**config.mk**
```make
export PLATFORM = ihp-sg13g2
export DESIGN_NAME = imem_arbiter
export DESIGN_NICKNAME = d
export VERILOG_FILES = /design/src/rtl/imem_arbiter.sv
export SDC_FILE = /design/constraint.sdc
export NUM_CORES = 1
export LEC_CHECK = 0
export BUFFER_PORTS_ARGS = -buffer_cell sg13g2_buf_2
export CORE_MARGIN = 20
export CORE_UTILIZATION = 36
export DETAILED_ROUTE_END_ITERATION = 8
export PLACE_DENSITY_LB_ADDON = 0.15
export SLEW_MARGIN = 40
export SYNTH_ARGS = -nofsm -noshare
export SYNTH_HDL_FRONTEND = slang
export SYNTH_SLANG_ARGS = --single-unit
```
**constraint.sdc**
```tcl
create_clock -name clk -period 1.01 [get_ports clk]
set_input_delay 0.0505 -clock clk [delete_from_list [all_inputs] [get_ports clk]]
set_output_delay 0.0505 -clock clk [all_outputs]
set_load 0.005 [all_outputs]
```
**src/rtl/imem_arbiter.sv**
```systemverilog
// imem_arbiter
// Shares the single port of a word-addressed instruction memory between the
// core fetch path (read) and a program loader (write). Byte addresses are
// turned into word indices. Misaligned or out-of-range accesses are granted
// and consumed but never reach the memory; they are answered with an error flag.
// Fetch wins conflicts, but a saturating starvation counter forces one loader
// grant after STARVE_LIMIT consecutive denials. Responses are registered and
// appear one cycle after the grant.

module imem_arbiter #(
  parameter int unsigned ADDR_INS_WIDTH = 32,
  parameter int unsigned MEMORY_WIDTH   = 32,
  parameter int unsigned MEMORY_HEIGHT  = 512,
  parameter int unsigned STARVE_LIMIT   = 4,
  localparam int unsigned IDX_W         = $clog2(MEMORY_HEIGHT),
  localparam int unsigned CNT_W         = $clog2(STARVE_LIMIT + 1)
) (
  input  logic                      clk,
  input  logic                      rst_n,

  // Fetch requester (read-only)
  input  logic                      fetch_req,
  input  logic [ADDR_INS_WIDTH-1:0] fetch_addr,
  output logic                      fetch_gnt,
  output logic                      fetch_rvalid,
  output logic [MEMORY_WIDTH-1:0]   fetch_rdata,
  output logic                      fetch_err,

  // Loader requester (write-only)
  input  logic                      load_req,
  input  logic [ADDR_INS_WIDTH-1:0] load_addr,
  input  logic [MEMORY_WIDTH-1:0]   load_wdata,
  output logic                      load_gnt,
  output logic                      load_ack,
  output logic                      load_err,

  // Memory port
  output logic                      mem_en,
  output logic                      mem_we,
  output logic [IDX_W-1:0]          mem_index,
  output logic [MEMORY_WIDTH-1:0]   mem_wdata,
  input  logic [MEMORY_WIDTH-1:0]   mem_rdata,

  // Debug: owner of the port in the previous cycle (0 idle, 1 fetch, 2 load)
  output logic [1:0]                owner_state
);

  // Returned in place of an instruction for a rejected fetch (addi x0,x0,0).
  localparam logic [MEMORY_WIDTH-1:0] NOP_INSN = MEMORY_WIDTH'(32'h0000_0013);
  localparam logic [CNT_W-1:0]        STARVE_MAX = CNT_W'(STARVE_LIMIT);

  typedef enum logic [1:0] {
    IDLE  = 2'd0,
    FETCH = 2'd1,
    LOAD  = 2'd2
  } owner_e;

  owner_e state_q, state_d;

  logic [CNT_W-1:0]        starve_q, starve_d;

  logic                    fetch_rvalid_q, fetch_rvalid_d;
  logic                    fetch_err_q, fetch_err_d;
  logic [MEMORY_WIDTH-1:0] fetch_rdata_q, fetch_rdata_d;
  logic                    load_ack_q, load_ack_d;
  logic                    load_err_q, load_err_d;

  logic                    load_wins;
  logic                    fetch_inv, load_inv;
  logic [IDX_W-1:0]        fetch_idx, load_idx;

  // An address is unusable if it is not word aligned or lies past the last word.
  function automatic logic addr_invalid(input logic [ADDR_INS_WIDTH-1:0] a);
    return (a[1:0] != 2'b00) || (a[ADDR_INS_WIDTH-1:IDX_W+2] != '0);
  endfunction

  assign fetch_inv = addr_invalid(fetch_addr);
  assign load_inv  = addr_invalid(load_addr);
  assign fetch_idx = fetch_addr[IDX_W+1:2];
  assign load_idx  = load_addr[IDX_W+1:2];

  // Arbitration: fetch has priority unless the loader has waited the maximum.
  // Reset gates both grants so nothing is consumed or written while rst_n=0.
  always_comb begin
    load_wins = load_req && (!fetch_req || (starve_q == STARVE_MAX));
    load_gnt  = rst_n && load_wins;
    fetch_gnt = rst_n && fetch_req && !load_wins;
  end

  // Starvation counter: counts consecutive denied loader cycles, saturating.
  always_comb begin
    starve_d = '0;
    if (load_req && !load_gnt) begin
      starve_d = (starve_q == STARVE_MAX) ? starve_q : starve_q + CNT_W'(1);
    end
  end

  // Owner FSM next state plus memory port drive. Idle and rejected accesses
  // leave the port disabled with index and data parked at zero.
  // NOTE: every output of this block gets a default first so that no path
  // leaves a value unassigned, which would otherwise infer a latch.
  always_comb begin
    state_d   = IDLE;
    mem_en    = 1'b0;
    mem_we    = 1'b0;
    mem_index = '0;
    mem_wdata = '0;
    if (fetch_gnt) begin
      state_d = FETCH;
      if (!fetch_inv) begin
        mem_en    = 1'b1;
        mem_index = fetch_idx;
      end
    end else if (load_gnt) begin
      state_d = LOAD;
      if (!load_inv) begin
        mem_en    = 1'b1;
        mem_we    = 1'b1;
        mem_index = load_idx;
        mem_wdata = load_wdata;
      end
    end
  end

  // Response next-state: every grant produces exactly one response next cycle.
  // The instruction register keeps its last value when there is no fetch grant.
  always_comb begin
    fetch_rvalid_d = fetch_gnt;
    fetch_err_d    = fetch_gnt && fetch_inv;
    fetch_rdata_d  = fetch_rdata_q;
    if (fetch_gnt) begin
      fetch_rdata_d = fetch_inv ? NOP_INSN : mem_rdata;
    end
    load_ack_d = load_gnt;
    load_err_d = load_gnt && load_inv;
  end

  // Owner FSM state register.
  // NOTE: sequential state uses non-blocking assignments so every register
  // samples its pre-edge inputs regardless of block evaluation order.
  always_ff @(posedge clk or negedge rst_n) begin
    if (!rst_n) begin
      state_q <= IDLE;
    end else begin
      state_q <= state_d;
    end
  end

  // Starvation counter and response registers; reset discards any response
  // pending from a grant in the cycle before reset.
  always_ff @(posedge clk or negedge rst_n) begin
    if (!rst_n) begin
      starve_q       <= '0;
      fetch_rvalid_q <= 1'b0;
      fetch_err_q    <= 1'b0;
      fetch_rdata_q  <= '0;
      load_ack_q     <= 1'b0;
      load_err_q     <= 1'b0;
    end else begin
      starve_q       <= starve_d;
      fetch_rvalid_q <= fetch_rvalid_d;
      fetch_err_q    <= fetch_err_d;
      fetch_rdata_q  <= fetch_rdata_d;
      load_ack_q     <= load_ack_d;
      load_err_q     <= load_err_d;
    end
  end

  assign fetch_rvalid = fetch_rvalid_q;
  assign fetch_err    = fetch_err_q;
  assign fetch_rdata  = fetch_rdata_q;
  assign load_ack     = load_ack_q;
  assign load_err     = load_err_q;
  assign owner_state  = state_q;

endmodule

```
* Yosys cells after proc, flatten, opt, wreduce, memory -nomap -nowiden
Index checks and enable logic that the tools add are counted.
** Word-level totals
- Register bits after elaboration :: 41
- Latch bits :: 0
- RAM bits :: 0
- Bits in read-only memories :: 0
- Logic and storage cells :: 44
- Memories kept :: 0
** Cells by class
- Add/sub/neg operators :: 1
- Multipliers :: 0
- Divide/modulo/power cells :: 0
- $lt $le $gt $ge :: 0
- Eq/ne operators :: 2
- Shifts and indexed selects :: 0
- Muxes and demuxes :: 17
- Bitwise logic cells :: 0
- Reduce and logical (&&, ||, !) cells :: 17
** Operators by type and width (count)
- two-way mux 32 bit :: 4
- nonzero test 21 bit :: 2
- two-way mux 9 bit :: 4
- logical AND 1 bit :: 7
- two-way mux 3 bit :: 2
- two-way mux 1 bit :: 5
- two-way mux 2 bit :: 2
- nonzero test 2 bit :: 2
- adder 3 x 1 -> 3 bit, second input constant :: 1
- equality test 3 bit, second input constant :: 1
- logical NOT 1 bit :: 3
- logical OR 1 bit :: 3
- inequality test 2 bit, second input constant :: 1

* Depth between registers and ports, before layout
Gate-level depths: netlist of the first run.
- Depth after elaboration :: 7
- Mapped depth :: 8

* Worst setup path before layout of the first run
No wires, ideal clock.
- Path type :: register to register
- Start :: reg starve_q[1]
- End :: reg fetch_rdata_q[10], in the netlist fetch_rdata[10]
- Library setup time :: 0.127 ns
- Arrival :: 0.866 ns
- Data required time :: 0.883 ns
- Slack :: 0.017 ns
- Stages on the path, launching flop included :: 9
- Path buffers :: 3
- Period minus slack after synthesis :: 0.993 ns
- Cell sequence :: dfrbpq_1 -> nand2b_1 -> nor2_1 -> a21o_1 -> buf_2 -> inv_2 -> buf_2 -> buf_4 -> o21ai_1
** On the way
- Longest elaborated chain between the ends :: 5
** RTL lines
- start: declaration :: RTL line 60 : logic [CNT_W-1:0] starve_q, starve_d;
- start signal: assignment :: RTL line 160 : starve_q <= starve_d;
- equality test 3 bit :: RTL line 85 : load_wins = load_req && (!fetch_req || (starve_q == STARVE_MAX));
- logical OR 1 bit :: RTL line 85
- logical AND 1 bit :: RTL line 85
- logical NOT 1 bit :: RTL line 87 : fetch_gnt = rst_n && fetch_req && !load_wins;
- logical AND 1 bit :: RTL line 87
- end signal: assignment :: RTL line 163 : fetch_rdata_q <= fetch_rdata_d;
- end: declaration :: RTL line 64 : logic [MEMORY_WIDTH-1:0] fetch_rdata_q, fetch_rdata_d;
No other way between the ends.
A chain may end at the register's enable or synchronous reset.

* Final worst setup path of the first run
- Start :: reg starve_q[2]
- End :: out mem_wdata[12]
** On the way
- Longest elaborated chain between the ends :: 6
** RTL lines
- equality test 3 bit * :: RTL line 85
- logical OR 1 bit * :: RTL line 85
- logical AND 1 bit * :: RTL line 85
- logical AND 1 bit or logical NOT 1 bit (tied branches) :: RTL line 86, 87
- two-way mux 32 bit or logical AND 1 bit (tied branches) :: RTL line 114, 87
- two-way mux 32 bit * :: RTL line 108 : if (fetch_gnt) begin
- end: declaration :: RTL line 41 : output logic [MEMORY_WIDTH-1:0] mem_wdata,
Mark *: on every way between the ends. The rest lies on a longest branch, timed or not.

==> results of run 1 <==
==> cell type report <==
cell class                 count  area, um2  share of cell area (%)
multi-input combinational    158       1510                    21.5
sequential                    39       1910                    27.3
clock inverter                 1       5.44                  0.0778
timing repair buffer         302       3250                    46.4
clock buffer                   9        131                    1.87
inverter                      34        192                    2.75
==> per-stage QoR <==
stage                     power, uW  setup TNS, ns  cell area, um2
after CTS                      3200         -12.66            6930
after global placement         2430         -0.874            6110
after global routing           3300         -20.76            6990
after detailed placement       2430          -3.45            6110
final                          3190         -13.53            6990
after floorplan                2180              0            3830
==> flip-flops by register name, indices dropped and copies added (netlist names) <==
register / count
starve_q: 3
fetch_err: 1
load_err: 1
fetch_rdata: 32
load_ack: 1
owner_state: 1
==> how the worst max path moves through the flow <==
stage,from,to,slack [ns]
after floorplan,starve_q[1],fetch_rdata[10],0.02
after global placement,load_addr[15],mem_wdata[15],-0.05
after detailed placement,fetch_addr[28],fetch_rdata[15],-0.09
after CTS,starve_q[1],mem_wdata[14],-0.26
after global routing,starve_q[1],mem_index[2],-0.39
final,starve_q[2],mem_wdata[12],-0.28
==> repair_timing <==
action                     4_1_cts  5_1_grt
hold endpoints to repair        22        1
pin swaps                       35       25
gates resized for setup         29        7
hold buffers                    22        1
setup endpoints to repair       60       83
setup buffers                   19        2
==> synth_stat cells <==
| master | instances | area [um2] |
|---|---|---|
| a21o_1 | 2 | 25.4 |
| a22oi_1 | 3 | 32.5 |
| and2_1 | 33 | 299 |
| and4_1 | 1 | 14.5 |
| buf_1 | 8 | 58.1 |
| buf_2 | 3 | 27.2 |
| buf_4 | 1 | 14.5 |
| buf_8 | 7 | 165 |
| dfrbpq_1 | 39 | 1910 |
| inv_1 | 33 | 180 |
| inv_2 | 1 | 7.26 |
| nand2_1 | 13 | 94.3 |
| nand2b_1 | 2 | 18.1 |
| nand3_1 | 40 | 363 |
| nand4_1 | 1 | 10.9 |
| nor2_1 | 8 | 58.1 |
| nor2_2 | 2 | 21.8 |
| nor3_1 | 2 | 18.1 |
| nor4_1 | 8 | 87.1 |
| nor4_2 | 2 | 43.5 |
| o21ai_1 | 39 | 354 |
| xnor2_1 | 1 | 14.5 |
| xor2_1 | 1 | 14.5 |
==> logic make-up (layout without fill, tap and decap cells) <==
group                  after synthesis  after routing  synth area share (%)
AND/OR/NAND/NOR                    112            112                  26.8
buffers and inverters               53            346                  11.8
AO/OA/AOI/OAI                       44             44                  10.7
flip-flops                          39             39                  49.9
XOR/XNOR                             2              2                 0.758
==> critical path: stages, from the launching register on <==
cell and delay, ns:
dfrbpq_1 0.19, nand2b_1 0.08, o21ai_1 0.11, nand3_1 0.18, nor2_2 0.10, buf_8 0.11, buf_8 0.08, and2_1 0.08
buf_2 0.08
==> layer usage <==
layer | part of all wire [%] | vias up | GRT usage, % | routed length (um)
Metal3 | 36 | 72 | 13.2 | 5380
Metal4 | 3.4 | 2 | 0.138 | 505
Metal5 | 0.020 | - | 0 | 3
Metal1 | - | 1449 | - | -
Metal2 | 61 | 1207 | 26.3 | 9090
==> report_power, final <==
part	total, uW	switching [uW]	internal, uW
sequential	2090	5.55	2090
combinational	431	151	281
clock	667	338	329
==> results.yml, run 1 <==
run_status:
  status: "complete, but fails checks"
  violations: "negative setup slack"
setup_path:
  crit_arrival_ns: 1.24
  reg2reg_from: "starve_q[1]"
  r2r-end: "starve_q[0]"
  crit_type: "register to primary output"
  end_kind: "primary output"
  worstPathRequired_ns: 0.96
  crit_path_start_kind: "register"
  r2r_cells: 14
  r2r_setup_slack_ns: -0.18
  worstPathMaxFanout: 8
sta:
  slew_headroom_pct: 91.0
  finalCritPeriodShare_pct: 128
  finalSetupViolations: 74
  drv_fanout: 0
  grt_setup_unrepaired: "true"
  skew_ns: 0.00517
  fmax_ghz: 0.776
  tightest_slew_ns: 0.226
  fin_ws_ns: -0.279
  holdWs_ns: 0.00853
  post-route-min-period_ns: 1.29
  hold_viol: 0
  finalMaxSlewViolations: 0
clock_tree:
  cts_sinks: 39
  path_clk_slew_ns: 0.04
  cts_tree: "done"
  htree_levels: 3
  clockBufferDepth: 2
  clkLatencyLatePin_ns: 0.22
  numCtsBuffers: 9
  cts_root_buf: "buf_4"
global_route:
  grt_remaining_overflow: 0
  grt_pass1_vias: 2821
  grt_pass1_wl_um: 20800
  antenna_found_initial: 0
  grt_use_total_pct: 9.52
  grt_max_degree: 9
worst_hold_path:
  min-delay-path-class: "input pin to register"
  whs_path_depth: 3
  hold_start: "mem_rdata[23]"
  hold_path_end: "fetch_rdata[23]"
detailed_routing:
  vias: 2730
  drt_iter0_markers: 83
  drc: 0
  postRouteAntennaNets: 0
  firstDrtPassIters: 4
  wirelength_um: 15000
  viasPerCell: 5.03
  wl_per_cell_um: 27.6
power_and_ir_drop:
  peakVddDrop_mv: 5.12
  power_leakage_uw: 0.254
  power_density_mw_per_mm2: 456
layout:
  fill_cells: 512
  fin_nets: 676
  area_growth_pct: 82.5
  instances_no_fill: 543
  final_common_cell: "buf_2"
  post-route-util_pct: 69.3
  diodes: 0
  drive_above_1_share_pct: 50.5
  most-common-layout-cells: "buf_2 (225), nand3_1 (40), o21ai_1 (39), dfrbpq_1 (39)"
placement:
  gp_congestion: 0.604
  dp.cells: 493
  dp_hpwl_um: 12300
  pre_cts_slack_ns: -0.0890
  io_buffers: 214
floorplanning:
  core_mm2: 0.0101
  die_x_um: 143
  die_area_mm2: 0.0205
  io_pins: 215
  die_h_um: 143
  rows: 26
  start_util_pct: 38.0
  taps: 0
synthesis:
  syn-num-nets: 382
  ys_warn_count: 1
  synth_cells: 250
  synth_area_mm2: 0.00383
  ys_ff_latch: 39
  ys_seq_area_share_pct: 49.9
  avgSynthCellArea_um2: 15.3
  ys_types: 23
flow_run:
  drv_cap: 0
Power figures use the tool's default switching activity.
==> inputs of run 2 (changes only) <==
- CORE_MARGIN: 20 -> 18
- CORE_UTILIZATION: 36 -> 40
- clock period: 1.01 -> 1.35 ns (I/O delays scaled with it)
==> run 2 against run 1 <==
The run now ends clean. Critical path depth stayed put. Largest cell class unchanged. Worst setup slack better by 0.28 ns. Die area is 13% lower. Combinational power is 42% lower. Non-clock buffer count is 29 lower. Power is 28% lower. Cell count is 5.3% lower. Flip-flop and latch count stayed put. Critical path type unchanged. Worst hold slack hardly changed. Clock skew is 0.0012 ns lower. Global-route usage is 0.13 points higher. Sequential share of layout area is 2.9 points higher.
==> results.yml, run 2 (synthesized netlist as in run 1, its figures left out) <==
run_status:
  status: "finished, final reports clean"
global_route:
  grt_pass1_vias: 2639
  grt_use_total_pct: 9.64
  grt_remaining_overflow: 0
  grt_max_degree: 9
  grt_pass1_wl_um: 18600
  antenna_found_initial: 0
power_and_ir_drop:
  power_density_mw_per_mm2: 364
  power_uw: 2310
  power_leakage_uw: 0.228
  peakVddDrop_mv: 4.51
setup_path:
  crit_top_cell: "buf_2"
  crit_type: "register to primary output"
  crit_path_start_kind: "register"
  crit_arrival_ns: 1.28
  reg2reg_from: "starve_q[1]"
  critical-path-top-delay-family: "simple AND/OR/NAND/NOR gates"
  crit_chain: "nand2b_1 > o21ai_1 > nand3_1 > nor2_2 > buf_8 > buf_2 > and2_1 > buf_2"
  r2r_cells: 8
  end_kind: "primary output"
  slowest_stage: "dfrbpq_2"
  r2r-end: "fetch_rdata[11]"
  worstPathMaxFanout: 5
  critPathBufInv: 3
  worstPathRequired_ns: 1.28
  critPathMaxStageDelay_ns: 0.19
  r2r_setup_slack_ns: 0.21
layout:
  diodes: 0
  drive_above_1_share_pct: 48.4
  largest_reg_flops: 32
  instances_no_fill: 514
  area_growth_pct: 65.1
  most-common-layout-cells: "buf_2 (220), nand3_1 (40), o21ai_1 (39), dfrbpq_1 (37), buf_1 (34)"
  fin_nets: 647
  final_common_cell: "buf_2"
sta:
  grt_setup_unrepaired: "true"
  finalCritPeriodShare_pct: 99.9
  drv_fanout: 0
  fin_ws_ns: 0.000977
  holdWs_ns: 0.00873
  skew_ns: 0.00402
  fmax_ghz: 0.741
  tightest_slew_ns: 0.227
  hold_viol: 0
  finalMaxSlewViolations: 0
  finalSetupViolations: 0
  post-route-min-period_ns: 1.35
  setup_tns_ns: 0
  slew_headroom_pct: 90.9
floorplanning:
  taps: 0
  start_util_pct: 41.6
  die_x_um: 134
  core_mm2: 0.00921
  die_h_um: 134
  rows: 25
  io_pins: 215
  die_area_mm2: 0.0179
detailed_routing:
  wirelength_um: 13400
  drt_iter0_markers: 119
  viasPerCell: 5.06
  postRouteAntennaNets: 0
  drc: 0
  wl_per_cell_um: 26.0
  firstDrtPassIters: 4
  vias: 2603
worst_hold_path:
  hold_path_end: "fetch_rdata[28]"
  whs_path_depth: 3
  min-delay-path-class: "input pin to register"
  hold_start: "mem_rdata[28]"
flow_run:
  drv_cap: 0
placement:
  pre_cts_slack_ns: 0.158
  gp_congestion: 0.604
  dp.cells: 483
  io_buffers: 214
  dp_hpwl_um: 11300
clock_tree:
  cts_sinks: 39
  cts_root_buf: "buf_4"
  path_clk_slew_ns: 0.04
  numCtsBuffers: 9
  cts_tree: "done"
  clockBufferDepth: 2
  clkLatencyLatePin_ns: 0.22
  htree_levels: 3
[run 2: changes by cell type in the layout (fill, tap and decap cells not counted), sizes merged]
| cell | delta |
|---|---|
| dlygate4sd3 | -10 |
| buf | -19 |
[run 2: where the power goes]
group	internal, uW	total, uW	switching, uW
sequential	1560	1570	6.02
clock	246	486	240
combinational	152	250	97.3
total	1960	2310	343
[run 2: worst max-delay path by stage]
stage                        start               to  slack [ns]  cells past startpoint
global route           starve_q[1]    mem_wdata[31]       -0.09                      8
finish                 starve_q[1]    mem_wdata[31]       0.001                      8
CTS                    starve_q[1]     mem_index[5]       -0.01                      8
detailed placement  fetch_addr[28]  fetch_rdata[18]        0.16                      8
floorplan              starve_q[1]  fetch_rdata[10]        0.36                      8
global placement     load_addr[15]     mem_index[0]        0.17                      8
[run 2: area by class of cell]
type,instances,area (um2)
clock buffer,9,131
clock inverter,1,5.44
fill,474,2880
inverter,34,189
multi-input combinational,158,1490
sequential,39,1910
timing repair buffer,273,2600
[run 2: worst min-delay path, cell delays in order]
cell     delay [ns]
buf_2          0.06
nand3_1        0.03
o21ai_1        0.04
[run 2: stage by stage]
step / util [%] / area, um2
floorplan: - / 3830
global placement: 63.2 / 5820
detailed placement: 63.2 / 5820
CTS: 67.0 / 6170
global route: 68.7 / 6330
finish: 68.7 / 6330
[run 2: layer usage]
layer | routed length, um | GRT usage [%]
Metal2 | 7820 | 25.3
Metal4 | 162 | 0
Metal3 | 5390 | 14.5
Metal5 | 0 | 0
[run 2: what timing repair did]
item	4_1_cts	5_1_grt
endpoints found under the hold margin	11	2
setup endpoints to repair	33	37
resized for setup	8	16
pin swaps	2	16
hold buffers	11	2
setup buffers	2	6
==> inputs of run 3 (changes only) <==
- REMOVE_ABC_BUFFERS: not set -> 1
==> run 3 against run 2 <==
The run now ends with negative setup slack unresolved. Die area is the same. Critical path depth grew 1. Clock skew grew 0.0011 ns. Combinational power grew 10%. Clock power grew 2%. Register-to-register slack lost 0.12 ns. Sequential power is essentially flat. Sequential share of layout area shrank 1.3 points. First-iteration DRC count grew 6.7%. Non-clock buffer count grew 13. Global-route usage grew 0.25 points. Flip-flop and latch count is the same. Largest cell class unchanged.
==> results.yml, run 3 (synthesized netlist as in run 1, its figures left out) <==
layout:
  diodes: 0
  instances_no_fill: 527
  most-common-layout-cells: "buf_2 (224), nand3_1 (40), o21ai_1 (39), dfrbpq_1 (37)"
  largest_reg_flops: 32
  final_common_cell: "buf_2"
  drive_above_1_share_pct: 49.5
  fin_nets: 660
  area_growth_pct: 72.4
  post-route-util_pct: 71.8
setup_path:
  r2r_setup_slack_ns: 0.09
  critPathBufInv: 4
  crit_end: "mem_wdata[17]"
  crit_type: "register to primary output"
  slowest_stage: "dfrbpq_2"
  end_kind: "primary output"
  crit_arrival_ns: 1.31
  critical-path-top-delay-family: "simple AND/OR/NAND/NOR gates"
  worstPathRequired_ns: 1.28
  crit_path_start_kind: "register"
  critical_path.startpoint: "starve_q[1]"
  r2r_cells: 11
  critPathMaxStageDelay_ns: 0.18
  path_depth: 9
  crit_chain: "nand2b_1 > o21ai_1 > nand3_1 > buf_2 > nor2_2 > buf_8 > buf_8 > and2_1 > buf_2"
  worstPathMaxFanout: 5
  r2r-end: "fetch_rdata[23]"
  reg2reg_from: "starve_q[1]"
placement:
  io_buffers: 214
  gp_congestion: 0.667
  dp_hpwl_um: 11000
  dp.cells: 482
power_and_ir_drop:
  p_comb_share_pct: 11.8
  clockPowerShare_pct: 21.3
  p_sw_uw: 360
  power_density_mw_per_mm2: 355
  p_int_uw: 1980
  power_leakage_uw: 0.221
  netSwitchingFraction_pct: 15.4
  peakVddDrop_mv: 3.52
  p_seq_share_pct: 66.9
floorplanning:
  rows: 25
  start_util_pct: 41.6
  die_area_mm2: 0.0179
  core_mm2: 0.00921
  die_h_um: 134
  taps: 0
  die_x_um: 134
  io_pins: 215
sta:
  post-route-min-period_ns: 1.38
  tightest_slew_ns: 0.240
  hold_viol: 0
  finalSetupViolations: 24
  slew_headroom_pct: 90.4
  finalCritPeriodShare_pct: 102
  holdWs_ns: 0.0170
  fin_ws_ns: -0.0258
  finalMaxSlewViolations: 0
  fmax_ghz: 0.727
  skew_ns: 0.00516
  grt_setup_unrepaired: "true"
  drv_fanout: 0
global_route:
  grt_remaining_overflow: 0
  grt_max_degree: 9
  grt_use_total_pct: 9.89
  grt_pass1_vias: 2673
  antenna_found_initial: 0
  grt_pass1_wl_um: 18900
run_status:
  status: "complete, but fails checks"
  violations: "negative setup slack"
clock_tree:
  clkLatencyLatePin_ns: 0.23
  clockBufferDepth: 2
  cts_root_buf: "buf_4"
  cts_tree: "done"
  path_clk_slew_ns: 0.04
  cts_sinks: 39
  numCtsBuffers: 9
  htree_levels: 3
detailed_routing:
  vias: 2563
  wirelength_um: 13500
  firstDrtPassIters: 4
  drc: 0
  viasPerCell: 4.86
  wl_per_cell_um: 25.7
  drt_iter0_markers: 127
  postRouteAntennaNets: 0
worst_hold_path:
  whs_path_depth: 3
  min-delay-path-class: "input pin to register"
  hold_start: "mem_rdata[19]"
flow_run:
  drv_cap: 0
[run 3: cell count changes in the layout (fill, tap and decap cells not counted)]
cell / previous run / this run
buf_8: 6 / 10
buf_2: 220 / 224
inv_2: 2 / 0
buf_16: 0 / 1
nor2_1: 8 / 6
buf_4: 9 / 10
inv_4: 0 / 2
dlygate4sd3_1: 13 / 19
buf_1: 34 / 31
nor2_2: 2 / 4
[run 3: tightest hold or removal path: stages]
cell and delay (ns):
buf_2 0.06, nand3_1 0.03, o21ai_1 0.04
[run 3: worst min-delay path by stage]
stage	endpoint	slack (ns)
floorplan	fetch_err	0.16
global placement	fetch_rdata[25]	0.23
detailed placement	fetch_rdata[17]	0.24
CTS	fetch_rdata[31]	0.0002
global route	fetch_rdata[29]	-0.0005
finish	fetch_rdata[19]	0.02
[run 3: per-stage QoR]
step	cell area [um2]	setup TNS (ns)	setup WS [ns]	total power [uW]
after CTS	6190	-0.260	-0.0265	2310
after global routing	6610	-3.34	-0.126	2430
after detailed placement	5790	0	0.107	1790
after floorplan	3570	0	0.0518	1620
final	6610	-0.201	-0.0258	2340
after global placement	5790	0	0.136	1790
[run 3: power by group through the flow]
| stage | sequential (uW) | clock, uW | combinational (uW) |
|---|---|---|---|
| final | 1570 | 498 | 276 |
| after global placement | 1590 | 0 | 204 |
| after floorplan | 1590 | 0 | 36.2 |
| after global routing | 1570 | 559 | 299 |
| after detailed placement | 1590 | 0 | 209 |
| after CTS | 1570 | 510 | 236 |
[run 3: final cells by class]
| type | instances | area, um2 |
|---|---|---|
| sequential | 39 | 1910 |
| fill | 440 | 2600 |
| multi-input combinational | 158 | 1500 |
| clock buffer | 9 | 131 |
| clock inverter | 1 | 5.44 |
| inverter | 34 | 196 |
| timing repair buffer | 286 | 2860 |
[run 3: repair_timing]
item / CTS / global route
endpoints found under the hold margin: 9 / 10
setup endpoints to repair: 30 / 47
resized for setup: 11 / 31
pin swaps: 5 / 25
setup buffers: 13 / 6
hold buffers: 9 / 10
cloned: 0 / 0
[run 3: per-layer routing]
metal | part of all wire, % | up-vias | wire length [um] | global-route usage, %
Metal5 | 0 | - | 0 | 0
Metal4 | 2.5 | 0 | 333 | 0.159
Metal3 | 51 | 42 | 6860 | 17.8
Metal2 | 47 | 1113 | 6340 | 22.0
Metal1 | - | 1408 | - | -
